## src/rtl/if_stage_pkg.sv

```systemverilog
`default_nettype none
// ============================================================================
// Module      : if_stage_pkg
// Description : Shared constants for the instruction-fetch stage: bubble
//               instruction, default reset PC, PC increment and the FSM
//               state encodings used by if_stage.
// Revision    : 1.0 - initial release
// ============================================================================
package if_stage_pkg;

    // addi x0,x0,0 -- architectural no-op used as the IF/ID bubble
    localparam logic [31:0] c_nop_instr = 32'h0000_0013;

    // Default fetch address after reset
    localparam logic [31:0] c_reset_pc  = 32'h0000_0000;

    // Sequential fetch stride (one 32-bit instruction)
    localparam logic [31:0] c_pc_incr   = 32'd4;

    // Fetch FSM state encodings
    localparam int unsigned c_state_w   = 2;
    localparam logic [1:0]  c_st_boot   = 2'd0;
    localparam logic [1:0]  c_st_run    = 2'd1;
    localparam logic [1:0]  c_st_halt   = 2'd2;

endpackage : if_stage_pkg
`default_nettype wire

```

## src/rtl/if_stage_if_id_reg.sv

```systemverilog
`default_nettype none
// ============================================================================
// Module      : if_id_reg
// Description : IF/ID pipeline register holding pc / instr / valid for the
//               decoder. Supports load, hold and flush.
// Ports       : clk, rst      - clock, synchronous active-high reset
//               i_load        - capture i_pc/i_instr, mark valid
//               i_flush       - replace instr by bubble, clear valid, keep pc
//               i_pc, i_instr - fetched PC and instruction word
//               o_pc, o_instr, o_valid - registered IF/ID contents
// Revision    : 1.0 - initial release
// ============================================================================
module if_id_reg
    import if_stage_pkg::*;
#(
    parameter logic [31:0] NOP_INSTR = c_nop_instr
) (
    input  logic        clk,
    input  logic        rst,
    input  logic        i_load,
    input  logic        i_flush,
    input  logic [31:0] i_pc,
    input  logic [31:0] i_instr,
    output logic [31:0] o_pc,
    output logic [31:0] o_instr,
    output logic        o_valid
);

    logic [31:0] r_pc;
    logic [31:0] r_instr;
    logic        r_valid;

    // Flush wins over load so a redirect can never let a wrong-path
    // instruction slip into the decoder.
    always_ff @(posedge clk) begin
        if (rst) begin
            r_pc    <= 32'h0000_0000;
            r_instr <= NOP_INSTR;
            r_valid <= 1'b0;
        end else if (i_flush) begin
            r_instr <= NOP_INSTR;
            r_valid <= 1'b0;
        end else if (i_load) begin
            r_pc    <= i_pc;
            r_instr <= i_instr;
            r_valid <= 1'b1;
        end
    end

    assign o_pc    = r_pc;
    assign o_instr = r_instr;
    assign o_valid = r_valid;

endmodule : if_id_reg
`default_nettype wire

```

## src/rtl/if_stage.sv

```systemverilog
`default_nettype none
// ============================================================================
// Module      : if_stage
// Description : Instruction-fetch stage. Owns the PC (driven to instr_mem,
//               which reads combinationally), registers the returned
//               instruction plus its PC into IF/ID, and handles stall,
//               redirect-with-flush and a sticky misaligned-target fault.
// Ports       : clk, rst                        - clock, sync active-high reset
//               PC                              - fetch address to instr_mem
//               Instruction_Code                - instr_mem read data for PC
//               stall                           - hold PC and IF/ID
//               redirect_valid, redirect_target - taken branch/jump
//               if_id_pc, if_id_instr, if_id_valid - IF/ID contents
//               fetch_fault, fault_pc           - sticky misaligned-target flag
// Revision    : 1.0 - initial release
// ============================================================================
module if_stage
    import if_stage_pkg::*;
#(
    parameter logic [31:0] RESET_PC  = c_reset_pc,
    parameter logic [31:0] NOP_INSTR = c_nop_instr
) (
    input  logic        clk,
    input  logic        rst,
    output logic [31:0] PC,
    input  logic [31:0] Instruction_Code,
    input  logic        stall,
    input  logic        redirect_valid,
    input  logic [31:0] redirect_target,
    output logic [31:0] if_id_pc,
    output logic [31:0] if_id_instr,
    output logic        if_id_valid,
    output logic        fetch_fault,
    output logic [31:0] fault_pc
);

    logic [c_state_w-1:0] r_state;
    logic [c_state_w-1:0] w_state_next;

    logic [31:0] r_pc;
    logic        r_fault;
    logic [31:0] r_fault_pc;

    logic w_misaligned;
    logic w_pc_redirect;   // load PC from redirect_target
    logic w_pc_incr;       // advance PC sequentially
    logic w_load;          // capture fetch into IF/ID
    logic w_flush;         // bubble IF/ID
    logic w_fault_set;     // record misaligned target

    assign w_misaligned = redirect_valid && (redirect_target[1:0] != 2'b00);

    // ------------------------------------------------------------------
    // State register
    // ------------------------------------------------------------------
    always_ff @(posedge clk) begin
        if (rst) begin
            r_state <= c_st_boot;
        end else begin
            r_state <= w_state_next;
        end
    end

    // ------------------------------------------------------------------
    // Next-state logic
    // ------------------------------------------------------------------
    always_comb begin
        w_state_next = r_state;
        case (r_state)
            c_st_boot: w_state_next = w_misaligned ? c_st_halt : c_st_run;
            c_st_run:  w_state_next = w_misaligned ? c_st_halt : c_st_run;
            c_st_halt: w_state_next = c_st_halt;
            default:   w_state_next = c_st_halt;
        endcase
    end

    // ------------------------------------------------------------------
    // Output / control decode
    // Redirect takes priority over stall. BOOT never fetches: it only
    // spends the instr_mem init cycle, optionally absorbing a redirect.
    // ------------------------------------------------------------------
    always_comb begin
        w_pc_redirect = 1'b0;
        w_pc_incr     = 1'b0;
        w_load        = 1'b0;
        w_flush       = 1'b0;
        w_fault_set   = 1'b0;
        case (r_state)
            c_st_boot: begin
                if (redirect_valid) begin
                    w_flush = 1'b1;
                    if (w_misaligned) begin
                        w_fault_set = 1'b1;
                    end else begin
                        w_pc_redirect = 1'b1;
                    end
                end
            end
            c_st_run: begin
                if (redirect_valid) begin
                    w_flush = 1'b1;
                    if (w_misaligned) begin
                        w_fault_set = 1'b1;
                    end else begin
                        w_pc_redirect = 1'b1;
                    end
                end else if (!stall) begin
                    w_load    = 1'b1;
                    w_pc_incr = 1'b1;
                end
            end
            default: begin
                // HALT: everything frozen until reset
            end
        endcase
    end

    // ------------------------------------------------------------------
    // PC and fault registers (PC+4 wraps naturally at 32 bits)
    // ------------------------------------------------------------------
    always_ff @(posedge clk) begin
        if (rst) begin
            r_pc       <= RESET_PC;
            r_fault    <= 1'b0;
            r_fault_pc <= 32'h0000_0000;
        end else begin
            if (w_pc_redirect) begin
                r_pc <= redirect_target;
            end else if (w_pc_incr) begin
                r_pc <= r_pc + c_pc_incr;
            end
            if (w_fault_set) begin
                r_fault    <= 1'b1;
                r_fault_pc <= redirect_target;
            end
        end
    end

    // ------------------------------------------------------------------
    // IF/ID pipeline register
    // ------------------------------------------------------------------
    if_id_reg #(
        .NOP_INSTR (NOP_INSTR)
    ) u_if_id_reg (
        .clk     (clk),
        .rst     (rst),
        .i_load  (w_load),
        .i_flush (w_flush),
        .i_pc    (r_pc),
        .i_instr (Instruction_Code),
        .o_pc    (if_id_pc),
        .o_instr (if_id_instr),
        .o_valid (if_id_valid)
    );

    assign PC          = r_pc;
    assign fetch_fault = r_fault;
    assign fault_pc    = r_fault_pc;

endmodule : if_stage
`default_nettype wire

```

## config.mk

```make
export PLATFORM = ihp-sg13g2
export DESIGN_NAME = if_stage
export DESIGN_NICKNAME = d
export VERILOG_FILES = /design/src/rtl/if_stage_pkg.sv /design/src/rtl/if_stage_if_id_reg.sv /design/src/rtl/if_stage.sv
export SDC_FILE = /design/constraint.sdc
export NUM_CORES = 1
export LEC_CHECK = 0
export BUFFER_PORTS_ARGS = -buffer_cell sg13g2_buf_4
export CAP_MARGIN = 25
export CORE_MARGIN = 17
export CORE_UTILIZATION = 54
export CTS_BUF_LIST = sg13g2_buf_4 sg13g2_buf_8
export CTS_CLUSTER_DIAMETER = 80
export DETAILED_ROUTE_END_ITERATION = 7
export PLACE_DENSITY = 0.83
export SYNTH_ARGS = -nofsm -noshare
export SYNTH_HDL_FRONTEND = slang
export SYNTH_HIERARCHICAL = 1
export SYNTH_SLANG_ARGS = --single-unit
```

## constraint.sdc

```tcl
create_clock -name clk -period 1.83 [get_ports clk]
set_input_delay 0.366 -clock clk [delete_from_list [all_inputs] [get_ports clk]]
set_output_delay 0.366 -clock clk [all_outputs]
set_load 0.005 [all_outputs]
```

==> metrics.cfg <==
[timing]
final_max_slew_viol_count = 0
fin_crit_ps = 1420
worst_pin_slew_ps = 371
relSlewSlack_pct = 85.2
max_freq_mhz = 703
post-route-period-util_pct = 77.8
drv_fanout = 1
hold_violations = 0
rsz0062_at_grt = false
fin_setup_tns_ps = 0
finalSetupViolCount = 0
fin_skew_ps = 4.83

[routing]
antenna_left = 0
vias = 5873
drt-metal2-wl_um = 15400
drc_errors = 0
drtIter0Drc = 331
viasPerCell = 5.38
dr_wl_metal4_um = 1120
routed_wl_um = 28400
wl_per_cell_um = 26.0
drt_pass1_iterations = 7
wl_metal3_um = 11900

[floorplan]
nWellTaps = 0
num_rows = 38
die_h_um = 182
num_io_pins = 198
coreArea_um2 = 21200
die_area_um2 = 33100
die_w_um = 182
start_util_pct = 55.9

[setup_path]
crit_type = reg -> reg
start_kind = flip-flop
required_ps = 2000
arrival_ps = 1590
max_stage_delay_ps = 310
slowest_stage = nand4_1
endpoint_kind = flip-flop
path_cells = and4_1 > nand4_1 > nor3_1 > mux2_1 > a21oi_1
worst-path-max-fanout = 6

[layout]
n_antenna_cell = 0
syn2layout_area_growth_pct = 42.8
final_core_utilization_pct = 79.8
layout_commonest_cell = buf_4
drive_above_1_share_pct = 24.1
layoutNonFillerInstCount = 1092
num-nets-final = 1160
layout_common_cells = 198 x buf_4, 130 x dfrbpq_1, 130 x tiehi

[placed_design]
gp_congestion = 0.557
port_buffers = 195
dp.final_hpwl_um = 22500
dp_cells = 1041

[min_path]
hold_class = in -> reg

[power]
seqPwrFrac_pct = 54.4
p_clk_share_pct = 39.6
p_switching_w = 0.00120
pwr-share-comb_pct = 6.0
worst_ir_drop_vdd_mv = 5.86
power.density_nw_per_um2 = 433
switching_share_pct = 16.4
p_leak_nw = 396
p_int_w = 0.00611

[status]
status = finished, violations left
violations = max-fanout violations

[global_route]
grt_pass1_vias = 6149
grt_usage_pct = 11.6
antenna_found_initial = 0
grt_max_degree = 17
overflow = 0
grt_pass1_wl_um = 43300

[cts]
cts-htree-levels = 5
clock_latency_ps = 300
cts_resized = 0
postCtsSetupRepairBufs = 0
cts_buffers = 49
clk_pin_slew_ps = 20
ctsRootBufferMaster = buf_8
cts_tree = built
clk_path_buf_depth = 3
clock_sinks = 130
hold_buffers = 0

[synth]
synth_ff_type = dfrbpq_1
netlist_instances = 682
synth-seq-area-share_pct = 53.9
yosys_warnings = 4
synth_seq_cells = 130
synth_area_leaders = dfrbpq_1 54%, nand2_1 7.2%, mux2_1 6.6%, a21oi_1 6.1%, nor2b_1 5.1%
synth_top_cell_by_area = dfrbpq_1
syn_area_um2 = 11800
synth.distinct_cells = 36
synth_top_area_share_pct = 53.9
syn_avg_cell_area_um2 = 17.3

[flow_run]
maxCapViolCount = 0

==> flip-flops by register name, summed over array words and instances, names as in the netlist <==
| signal | cells |
|---|---|
| u_if_id_reg/o_pc | 32 |
| fetch_fault | 1 |
| fault_pc | 32 |
| PC | 30 |
| u_if_id_reg/o_instr | 32 |
| u_if_id_reg/o_valid | 1 |
| r_state | 2 |
==> final cells by class <==
type                    count  area, µm²
multi-input cells         486       4820
clock inverters             2       10.9
inverters                  12       65.3
repair buffers            279       3490
fillers                   895       4280
flip-flops and latches    130       6370
tie cells                 134        973
clock buffers              49       1160
==> cell usage after synthesis, types with 5 or more instances <==
master      n
dfrbpq_1  130
nand2_1   117
a221oi_1    9
or2_1       8
nor3_1     11
a21o_1      8
buf_2       9
nor4_1      5
nor2_1     19
and4_1      5
and3_1      6
a22oi_1    14
nor2b_1    67
o21ai_1    12
nand4_1    10
mux2_1     43
nand2b_1   31
and2_1     12
buf_1      36
a21oi_1    79
inv_1      12
nand3_1    13
==> worst max-delay path, delay by kind of cell (launching register included) <==
| family | cells | cell delay [ps] |
|---|---|---|
| AND/OR/NAND/NOR | 3 | 750 |
| AO/OA/AOI/OAI | 1 | 80 |
| flip-flops | 1 | 260 |
| multiplexers | 1 | 200 |
==> power by group through the flow <==
| stage | Clock (W) | Combinational, W | Sequential [W] |
|---|---|---|---|
| 2_1_floorplan | 0 | 0.000194 | 0.00400 |
| 3_3_place_gp | 0 | 0.000420 | 0.00401 |
| 3_5_place_dp | 0 | 0.000428 | 0.00401 |
| 4_1_cts | 0.00291 | 0.000433 | 0.00398 |
| 5_1_grt | 0.00306 | 0.000481 | 0.00399 |
| 6_report | 0.00290 | 0.000438 | 0.00398 |
==> stage by stage <==
| stage | power (W) | setup slack [ps] | hold WS (ps) | instance area [µm²] |
|---|---|---|---|---|
| after floorplan | 0.00419 | 344 | 278 | 12800 |
| after global placement | 0.00443 | 323 | 291 | 15700 |
| after detailed placement | 0.00444 | 285 | 286 | 15700 |
| after CTS | 0.00733 | 459 | 221 | 16900 |
| after global routing | 0.00753 | 334 | 212 | 16900 |
| final | 0.00731 | 407 | 240 | 16900 |
==> logic make-up after synthesis <==
| family | share of synthesized area, % |
|---|---|
| mux | 6.60 |
| buf+inv | 5.20 |
| xor+xnor | 0.123 |
| simple gates | 23.7 |
| compound gates | 10.4 |
| flops | 53.9 |
| other cells | 0.184 |
==> routing by layer <==
| layer | track usage (%) | vias to the layer above | share of wire [%] |
|---|---|---|---|
| Metal5 | 0 | - | 0.018 |
| Metal4 | 0.339 | 4 | 3.9 |
| Metal3 | 17.3 | 175 | 42 |
| Metal2 | 30.2 | 2586 | 54 |
| Metal1 | - | 3108 | - |
==> final timing paths <==
| path | from | end | slack, ps | cells past startpoint |
|---|---|---|---|---|
| max | PC[4] | PC[16] | 410 | 5 |
| min reg2reg | fault_pc[17] | fault_pc[17] | 300 | 2 |
| max reg2reg | PC[4] | PC[16] | 410 | 5 |
| min | Instruction_Code[8] | u_if_id_reg/o_instr[8] | 240 | 3 |
Power figures use the tool's default switching activity.
